==> src/rtl/prio_pkg.sv <==
// Shared definitions for the priority / round-robin encoder: mode encodings
// and the index-width helper used to size ports.
package prio_pkg;

  typedef enum logic {
    MODE_FIXED = 1'b0,
    MODE_RR    = 1'b1
  } mode_e;

  // Index width for n request lines; never below one bit.
  function automatic int idx_width(input int n);
    return (n < 2) ? 1 : $clog2(n);
  endfunction

endpackage

==> src/rtl/prio_find_first.sv <==
// Combinational search for the first set request bit at or above start,
// wrapping from N-1 back to 0. Fixed priority uses start = 0.
module prio_find_first
  import prio_pkg::*;
#(
  parameter  int N = 8,
  localparam int W = idx_width(N)
) (
  input  logic [N-1:0] req,
  input  logic [W-1:0] start,
  output logic [W-1:0] idx,
  output logic         found
);

  always_comb begin
    idx   = '0;
    found = 1'b0;
    for (int k = 0; k < N; k++) begin
      if (!found && req[(int'(start) + k) % N]) begin
        found = 1'b1;
        idx   = W'((int'(start) + k) % N);
      end
    end
  end

endmodule

==> src/rtl/prio_encoder_rr.sv <==
// Priority encoder with selectable fixed / round-robin arbitration behind a
// single-stage valid/ready output register.
module prio_encoder_rr
  import prio_pkg::*;
#(
  parameter  int N = 8,
  localparam int W = idx_width(N)
) (
  input  logic         clk,
  input  logic         rst_n,
  input  logic         in_valid,
  output logic         in_ready,
  input  logic [N-1:0] in_req,
  input  logic         mode,
  output logic         out_valid,
  input  logic         out_ready,
  output logic [W-1:0] out_idx,
  output logic         out_none,
  output logic         out_multi
);

  logic [W-1:0] ptr;
  logic [W-1:0] start;
  logic [W-1:0] win_idx;
  logic         win_found;
  logic         multi;
  logic         rr;
  logic         accept;
  logic         armed;

  // armed stays low through the first edge after reset release so that edge
  // can never take an accept.
  assign in_ready = armed && (!out_valid || out_ready);
  assign accept   = in_valid && in_ready;
  assign rr       = (mode_e'(mode) == MODE_RR);
  assign start    = rr ? ptr : '0;
  assign multi    = ((in_req & (in_req - N'(1))) != '0);

  prio_find_first #(.N(N)) u_find (
    .req   (in_req),
    .start (start),
    .idx   (win_idx),
    .found (win_found)
  );

  always_ff @(posedge clk or negedge rst_n) begin
    if (!rst_n) begin
      armed     <= 1'b0;
      ptr       <= '0;
      out_valid <= 1'b0;
      out_idx   <= '0;
      out_none  <= 1'b0;
      out_multi <= 1'b0;
    end else begin
      armed <= 1'b1;
      if (accept) begin
        out_valid <= 1'b1;
        out_idx   <= win_idx;
        out_none  <= !win_found;
        out_multi <= multi;
        if (rr && win_found) begin
          ptr <= (win_idx == W'(N - 1)) ? '0 : win_idx + W'(1);
        end
      end else if (out_ready) begin
        out_valid <= 1'b0;
      end
    end
  end

endmodule

==> config.mk <==
export PLATFORM = ihp-sg13g2
export DESIGN_NAME = prio_encoder_rr
export DESIGN_NICKNAME = d
export VERILOG_FILES = /design/src/rtl/prio_pkg.sv /design/src/rtl/prio_find_first.sv /design/src/rtl/prio_encoder_rr.sv
export SDC_FILE = /design/constraint.sdc
export NUM_CORES = 1
export LEC_CHECK = 0
export ABC_AREA = 1
export BUFFER_PORTS_ARGS = -buffer_cell sg13g2_buf_2
export CAP_MARGIN = 30
export CELL_PAD_IN_SITES_DETAIL_PLACEMENT = 1
export CELL_PAD_IN_SITES_GLOBAL_PLACEMENT = 1
export CORE_MARGIN = 22
export CORE_UTILIZATION = 45
export DETAILED_ROUTE_END_ITERATION = 12
export PLACE_DENSITY_LB_ADDON = 0.1
export SYNTH_ARGS = -nofsm -noshare
export SYNTH_HDL_FRONTEND = slang
export SYNTH_SLANG_ARGS = --single-unit
==> constraint.sdc <==
create_clock -name clk -period 2.45 [get_ports clk]
set_input_delay 0.3675 -clock clk [delete_from_list [all_inputs] [get_ports clk]]
set_output_delay 0.3675 -clock clk [all_outputs]
set_load 0.02 [all_outputs]
==> results of run 1 <==
==> flip-flops by register name (all words and copies together), names as in the netlist <==
name / count
out_multi: 1
armed: 1
out_idx: 3
ptr: 3
out_valid: 1
out_none: 1
==> routing by layer <==
| metal | routed length (µm) | track usage, % |
|---|---|---|
| Metal2 | 2706 | 14.67 |
| Metal5 | 0 | 0 |
| Metal4 | 32 | 0 |
| Metal3 | 1974 | 8.631 |
==> final cells by class <==
type	instances	area share, %
clock buffers	3	1.223
flip-flops and latches	10	22.02
multi-input cells	151	59.95
inverters	28	7.096
repair buffers	24	9.380
tie cells	1	0.3263
==> kinds of logic after synthesis <==
kind of cell / after synthesis / synth area share, %
compound gates: 18 / 8.464
xor+xnor: 1 / 0.7130
buf+inv: 31 / 10.07
flops: 10 / 24.07
mux: 2 / 1.872
other cells: 1 / 0.3565
simple gates: 130 / 54.46
==> cell usage in the layout (no fill, tap or decap) <==
cell type | netlist | routed
nor3_1 | 2 | 2
a21oi_1 | 9 | 9
nand2_1 | 50 | 50
nand4_1 | 2 | 2
nor2b_2 | 1 | 1
buf_2 | 1 | 22
nor3_2 | 2 | 2
buf_1 | 0 | 5
a21oi_2 | 1 | 1
nor2_1 | 16 | 16
tiehi | 1 | 1
inv_1 | 27 | 27
nand3_1 | 33 | 33
dfrbpq_1 | 10 | 10
a22oi_1 | 2 | 2
nor2b_1 | 4 | 4
nor2_2 | 2 | 2
and3_1 | 3 | 3
nand2b_1 | 8 | 8
mux2_1 | 1 | 1
o21ai_1 | 6 | 6
nand2_2 | 7 | 7
mux2_2 | 1 | 1
xnor2_1 | 1 | 1
inv_4 | 1 | 1
==> worst max path at each step <==
stage	startpoint	to	slack, ns	depth (start not counted)
after floorplan	mode	ptr[2]	0.75	16
after global placement	mode	ptr[2]	0.42	17
after detailed placement	mode	ptr[2]	0.33	18
after CTS	ptr[0]	ptr[2]	0.48	18
after global routing	mode	ptr[2]	0.26	19
final	ptr[0]	ptr[2]	0.45	18
==> tightest hold or removal path, stage by stage, from the launching register on <==
cell and delay (ns):
dfrbpq_1 0.19, inv_1 0.03, a22oi_1 0.06
==> through the flow <==
| stage | std cells | total power [mW] |
|---|---|---|
| after CTS | 217 | 0.9703 |
| final | 217 | 0.9692 |
| after global placement | 214 | 0.8836 |
| after detailed placement | 214 | 0.9088 |
| after floorplan | 193 | 0.7606 |
| after global routing | 217 | 1.060 |
==> where the power goes <==
part | total (mW) | internal [mW] | switching, mW
Sequential | 0.309 | 0.283 | 0.0258
Combinational | 0.599 | 0.213 | 0.386
Clock | 0.0611 | 0.0245 | 0.0366
Total | 0.969 | 0.520 | 0.449
==> impl_results.md, run 1 <==
- Status: complete, no violations
- Hold WS: 0.3072 ns
- Crit Path Class: reg2reg
- Post-route DRC: 0
- Clock Skew: about 0.011 ns
- Vias in the first global route: 1349
- Syn Nets: between 200 and 250
- Setup Buffers After CTS: 0
- Fin crit period: roughly 2 ns
- Top-area cell type share of the netlist area: between 20% and 30%
- Max-Cap Viols: 0
- Initial antenna violation count: 0
- Fin crit share: ~82%
- WL final: ~4.7 mm
- Final Core Density: about half
- Crit path cell chain: buf_1, nand2_1, inv_1, nor2_1, nand2b_1, nand3_1, nand2_2, nor2_2, nand3_1, nor3_2, nand3_1, nand2_1, nor2b_1, nor2b_2, nand2_1, nand2_1, nand3_1, nand2_1
- Ys Warns: 1
- Maximum vdd drop: about 2400 µV
- # diodes: 0
- Most frequent cells after synthesis: nand2_1, nand3_1, inv_1
- RSZ-0062 raised after global routing: no
- Syn Std Cell Area: 2036 µm²
- Die ar.: about 12000 µm²
- #FFs+latches synth: 10
- Area grow syn2layout: 9.269%
- Most used cell, CP: nand2_1
- Post-route ant nets: 0
- Worst slew pin tran: between 0.2 and 0.25 ns
- CTS H-tree depth: 1
- Resized Gates After CTS: 0
- Slew headroom: about nine tenths
- Worst setup EP type: flip-flop
- Leading cell type by number of instances after synthesis: nand2_1
- Hold Path Sink: out_multi
- Number of max-fanout violations in the final report: 0
- Crit path max-delay family: simple AND/OR/NAND/NOR gates
- Slowest cell on crit path: dfrbpq_1
- Area after DPL: about 2200 µm²
- HPWL after DPL: 4.108 mm
- DR pass1 iterations: 4
- Final Slew Violations: 0
- Vias post-DR: roughly 1200
- IO buf count: 19
- Hold Crit Start: out_multi
- Initial DRC count: 54
- FP Rows: 17
- Design area: 2224 µm²
- Reg2reg end: ptr[2]
- GPL Wtd Cong: between 0.4 and 0.5
- Synth cell types: 26
- PnR worst setup slack: between 0.4 and 0.5 ns
- Multi-input combinational cell area: 1334 µm²
- Number of fillers in the final layout: between 300 and 400
- DIE HEIGHT: 111.3 µm
- Largest net degree at the start of global routing: 9
- Num CTS Buffers: 3
- CP bufs+invs: 2
- Core region area: between 4000 and 5000 µm²
- Hold Crit Depth: 2
- TritonCTS clock tree: built
- Clock Sinks: 10
- F_max: about 500 MHz
- Storage cell area: between 400 and 500 µm²
- Static leakage: 109.1 nW
- Crit-path max cell delay: approximately 0.25 ns
- Global-route wire length before repair: around 8 mm
- Synth area leaders: dfrbpq_1, nand2_1, nand3_1
- Final hold violation count: 0
- Clock Tree Root: buf_2
- Pre-CTS WS: ~0.33 ns
- Peak fanout along the critical path: 8
- Via density: approximately 5.7
- Total Routing Usage GR: ~5.6%
- Synthesized area per cell: ~11 µm²
- Final setup viols: 0
- Synth area leader: dfrbpq_1
- Sequential element share of the synthesized area: ~24%
- Worst r2r src: ptr[0]
- Reg2Reg Setup Slack: ~0.45 ns
- Clock transition at the registers of the reported paths: about 0.070 ns
- Syn Inst Count: around 190
- Routed len/inst: 21.72 µm
- Startpoint type of the worst setup path: flip-flop
- Crit path DAT: 2.05 ns
- Die span in x: approximately 110 µm
- Pwr dens: 435.7 nW/µm²
- Initial Util: a little under half
- Total Negative Setup Slacks: 0 ns
- Fraction of layout cells with a size suffix above 1: between 10% and 20%
- Hold Crit Class: reg2reg
- Reg2reg path depth: 18
- Final Net Count: 232
- CTS Hold Bufs: 0
- Clock Tree Buf Depth: 2
- CP required: ~2.5 ns
- Main synth FF type: dfrbpq_1
- Worst skew pair latency: 0.17 ns
- IO Pins: 20
- Tap cells: 0
- Gr ovfl total: 0
No activity file was read; power rests on OpenSTA's default activity.
==> inputs of run 2 (changes only) <==
--- a/config.mk
+++ b/config.mk
@@ -11,7 +11,7 @@
 export CELL_PAD_IN_SITES_DETAIL_PLACEMENT = 1
 export CELL_PAD_IN_SITES_GLOBAL_PLACEMENT = 1
 export CORE_MARGIN = 22
-export CORE_UTILIZATION = 45
+export CORE_UTILIZATION = 42
 export DETAILED_ROUTE_END_ITERATION = 12
 export PLACE_DENSITY_LB_ADDON = 0.1
 export SYNTH_ARGS = -nofsm -noshare
==> constraint.sdc (replaced) <==
create_clock -name clk -period 1.85 [get_ports clk]
set_input_delay 0.2775 -clock clk [delete_from_list [all_inputs] [get_ports clk]]
set_output_delay 0.2775 -clock clk [all_outputs]
set_load 0.02 [all_outputs]
==> impl_results.md, run 2 (synthesis results as in run 1) <==
- Reg2reg end: ptr[2]
- Die span in x: 113.6 µm
- Clock Sinks: 10
- Fin crit share: around 95%
- Metal2 Wirelength: approximately 3.1 mm
- IO Pins: 20
- PnR Total Power: ~1.5 mW
- Core region area: around 4700 µm²
- WL final: around 5.2 mm
- CTS Hold Bufs: 0
- Most used cell, CP: nand2_1
- Crit path DAT: 1.81 ns
- Fraction of layout cells with a size suffix above 1: approximately a quarter
- Slew headroom: a little over 90%
- Crit. path cell count: 18
- Metal3 WL post-DR: a little over 2 mm
- Most frequent cells in the layout: nand2_1, nand3_1, inv_1, buf_2
- Pwr dens: about 590 nW/µm²
- Crit-path max cell delay: between 0.2 and 0.25 ns
- Post-route DRC: 0
- Crit Path Class: reg2reg
- Crit path cell chain: nand2_2, buf_8, a21oi_2, buf_2, nand2_2, nand2_2, nor2_2, nor2_2, nand3_1, nor3_2, nand3_1, nand2_1, nor2b_1, nor2b_2, nand2_1, nand2_1, nand3_1, nand2_1
- Clock Skew: 0.003428 ns
- DR pass1 iterations: 4
- Largest net degree at the start of global routing: 9
- Post-route ant nets: 0
- Hold WS: between 0.2 and 0.3 ns
- Largest regs: out_idx (3), ptr (3)
- RSZ-0062 raised after global routing: yes
- Status: complete, no violations
- Initial antenna violation count: 0
- Worst r2r src: ptr[0]
- Clock Tree Root: buf_2
- Clock Tree Buf Depth: 2
- Commonest non-fill, non-tap cell in the layout: nand2_1
- TritonCTS clock tree: built
- Final Slew Violations: 0
- Fin crit period: ~1.8 ns
- Wire length on Metal4: between 50 and 60 µm
- IO buf count: 19
- Worst setup EP type: flip-flop
- Max-Cap Viols: 0
- Initial Util: around 43%
- F_max: roughly 570 MHz
- Final setup viols: 0
- Worst skew pair latency: about 0.16 ns
- CTS H-tree depth: 1
- Via density: between 5 and 6
- Gr ovfl total: 0
- Worst slew pin tran: 0.2188 ns
- Startpoint type of the worst setup path: flip-flop
- FP Rows: 18
- Crit path max-delay family: simple AND/OR/NAND/NOR gates
- Slowest cell on crit path: dfrbpq_2
- HPWL after DPL: around 4.2 mm
- Num CTS Buffers: 3
- Hold Crit Class: in2async
- Peak fanout along the critical path: 5
- Final hold violation count: 0
- Die ar.: ~13000 µm²
- Vias post-DR: 1349
- Initial DRC count: just under 80
- Total Routing Usage GR: 5.454%
- CP bufs+invs: 2
- Reg2reg path depth: 18
- Number of fillers in the final layout: 396
- CP required: about 1.9 ns
- # diodes: 0
- Final Core Density: roughly 53%
- Maximum vdd drop: approximately 6500 µV
- Static leakage: ~120 nW
- Area grow syn2layout: 22.99%
- Clock transition at the registers of the reported paths: about 0.060 ns
- DIE HEIGHT: between 100 and 150 µm
- Tap cells: 0
- Final Net Count: roughly 260
- Routed len/inst: 21.59 µm
- Number of max-fanout violations in the final report: 0
- Vias in the first global route: 1355
- GPL Wtd Cong: just under 0.5
- Global-route wire length before repair: just under 8 mm
- Reg2Reg Setup Slack: between 0.08 and 0.09 ns
## run 2: final cells by class
class / count / area [µm²] / area share [%]
sequential: 10 / 495.3 / 19.78
tie: 1 / 7.258 / 0.2899
multi-input combinational: 151 / 1392 / 55.58
timing repair buffer: 47 / 422.8 / 16.88
clock buffer: 3 / 27.22 / 1.087
inverter: 28 / 159.7 / 6.377
## run 2: power by group
part           internal [mW]  switching [mW]
combinational          0.403           0.588
clock                 0.0322          0.0432
sequential             0.381          0.0335
total                  0.816           0.665
## run 2: worst max path at each step
stage	from	end
final	ptr[0]	ptr[2]
after global routing	ptr[0]	ptr[2]
after CTS	ptr[0]	ptr[2]
after detailed placement	mode	ptr[2]
after global placement	mode	ptr[2]
after floorplan	mode	ptr[2]
## run 2: layer usage
layer   vias up  global-route usage [%]  part of all wire (%)
Metal1      721                       -                     -
Metal2      616                   14.40                    59
Metal3       12                   8.238                    40
Metal4        0                       0                   1.1
Metal5        -                       0                     0
## run 2: through the flow
step	worst slack (ns)	TNS (ns)	cell area, µm²	cells
finish	0.08776	0	2504	240
global route	-0.06492	-0.08484	2504	240
CTS	0.01577	0	2243	219
detailed placement	-0.05909	-0.09318	2215	216
global placement	-0.008715	-0.008715	2215	216
floorplan	0.2421	0	2036	193
## run 2: what timing repair did
item / 4_1_cts / 5_1_grt
setup buffers: 0 / 21
resized for setup: 0 / 29
endpoints found under the hold margin: 0 / 0
setup endpoints to repair: 0 / 5
==> inputs of run 3 (changes only) <==
--- a/config.mk
+++ b/config.mk
@@ -13,7 +13,7 @@
 export CORE_MARGIN = 22
 export CORE_UTILIZATION = 42
 export DETAILED_ROUTE_END_ITERATION = 12
-export PLACE_DENSITY_LB_ADDON = 0.1
+export PLACE_DENSITY = 0.83
 export SYNTH_ARGS = -nofsm -noshare
 export SYNTH_HDL_FRONTEND = slang
 export SYNTH_SLANG_ARGS = --single-unit
==> impl_results.md, run 3 (synthesis results as in run 1) <==
- # diodes: 0
- WL final: 5.428 mm
- GPL Wtd Cong: around 0.50
- Core region area: around 4700 µm²
- Most frequent cells in the layout: nand2_1, nand3_1, inv_1, buf_2, buf_1
- Initial DRC count: between 60 and 70
- Clock transition at the registers of the reported paths: about 0.06 ns
- Number of max-fanout violations in the final report: 0
- Area grow syn2layout: 18.89%
- F_max: between 500 and 600 MHz
- Worst skew pair latency: between 0.15 and 0.2 ns
- Maximum vdd drop: between 5000 and 6000 µV
- Most used cell, CP: nand3_1
- Total Routing Usage GR: 5.577%
- Worst r2r src: ptr[0]
- Fraction of layout cells with a size suffix above 1: around 23%
- Clock Tree Root: buf_2
- PnR worst setup slack: 0.05868 ns
- Vias post-DR: between 1000 and 1500
- Reg2Reg Setup Slack: 0.06 ns
- Worst slew pin tran: 0.2181 ns
- Die ar.: approximately 13000 µm²
- Crit-path max cell delay: roughly 0.23 ns
- Number of fillers in the final layout: ~400
- CTS Hold Bufs: 0
- Fin crit period: around 1.8 ns
- # placed instances: 217
- Startpoint type of the worst setup path: flip-flop
- Final Net Count: between 200 and 250
- Clock Sinks: 10
- Fin crit share: a little over nine tenths
- Via density: 5.940
- Global-route wire length before repair: between 8 and 9 mm
- Vias in the first global route: roughly 1400
- Initial Util: 43.29%
- Num CTS Buffers: 3
- Slowest cell on crit path: dfrbpq_2
- Largest regs: out_idx (3), ptr (3)
- Die span in x: around 110 µm
- Final Slew Violations: 0
- Status: complete, no violations
- Clock Skew: about 0.00036 ns
- CP required: between 1.5 and 2 ns
- Final hold violation count: 0
- HPWL after DPL: approximately 4.2 mm
- Commonest non-fill, non-tap cell in the layout: nand2_1
- RSZ-0062 raised after global routing: yes
- Pre-CTS WS: -0.07040 ns
- Slew headroom: approximately nine tenths
- Final setup viols: 0
- Crit path cell chain: nand2_2, buf_2, a21oi_2, nand2_2, nand3_1, nand2_2, nor2_2, nand3_1, nor3_2, nand3_1, nand2_2, nor2b_1, nor2b_2, nand3_1, nand3_1, nand2_1
- FP Rows: 18
- Worst setup EP type: flip-flop
- Static leakage: around 120 nW
- Largest net degree at the start of global routing: 9
- Reg2reg end: ptr[2]
- Gr ovfl total: 0
- Initial antenna violation count: 0
- TritonCTS clock tree: built
- Post-route ant nets: 0
- Hold Crit Class: in2async
- DR pass1 iterations: 4
- Reg2reg path depth: 16
- Fin cells: 233
- Crit path DAT: roughly 1.9 ns
- Pwr dens: about 600 nW/µm²
- Clock Tree Buf Depth: 2
- Peak fanout along the critical path: 5
- IO Pins: 20
- Hold WS: 0.2893 ns
- IO buf count: 19
- Tap cells: 0
- Post-route DRC: 0
- Max-Cap Viols: 0
- Crit Path Class: reg2reg
- PnR Total Power: 1.459 mW
- DIE HEIGHT: between 100 and 150 µm
- Routed len/inst: 23.30 µm
- CTS H-tree depth: 1
-- run 3: final cells by class --
cell class | count | area (µm²) | area share (%)
clock buffer | 3 | 27.22 | 1.124
inverter | 28 | 157.9 | 6.522
multi-input combinational | 151 | 1374 | 56.75
sequential | 10 | 493.5 | 20.39
tie | 1 | 7.258 | 0.2999
timing repair buffer | 40 | 361.1 | 14.92
-- run 3: worst max-delay path: cells and delay by family (launching register included) --
kind | cells | cell delay (ns)
AOI/OAI and AO/OA | 1 | 0.13
buffers and inverters | 1 | 0.11
and+or+nand+nor | 14 | 1.22
DFF | 1 | 0.23
-- run 3: worst max path at each step --
stage / start / endpoint / slack [ns] / cells after the start
after floorplan: mode / ptr[2] / 0.24 / 16
after global placement: mode / ptr[1] / 0.03 / 17
after detailed placement: mode / ptr[2] / -0.07 / 17
after CTS: ptr[2] / ptr[1] / 0.04 / 14
after global routing: ptr[0] / ptr[2] / -0.05 / 16
final: ptr[0] / ptr[2] / 0.06 / 16
-- run 3: through the flow --
step	util, %	cell area, µm²	TNS [ns]
CTS	47.80	2248	0
floorplan	-	2036	0
global placement	47.22	2221	0
global route	51.47	2420	-0.09296
detailed placement	47.22	2221	-0.1404
finish	51.47	2420	0
-- run 3: repair_timing --
action / 4_1_cts / 5_1_grt
endpoints found under the setup margin: 0 / 5
setup buffers: 0 / 13
resized for setup: 0 / 20
endpoints found under the hold margin: 0 / 0
-- run 3: per-layer routing --
| layer | GRT usage, % | routed length [µm] | vias up |
|---|---|---|---|
| Metal5 | 0 | 0 | - |
| Metal4 | 0 | 163 | 0 |
| Metal3 | 8.067 | 2120 | 28 |
| Metal2 | 15.21 | 3144 | 652 |
| Metal1 | - | - | 704 |
-- run 3: where the power goes --
group / switching (mW) / internal (mW) / total (mW)
clock: 0.0445 / 0.0323 / 0.0768
sequential: 0.0375 / 0.379 / 0.417
combinational: 0.595 / 0.371 / 0.966
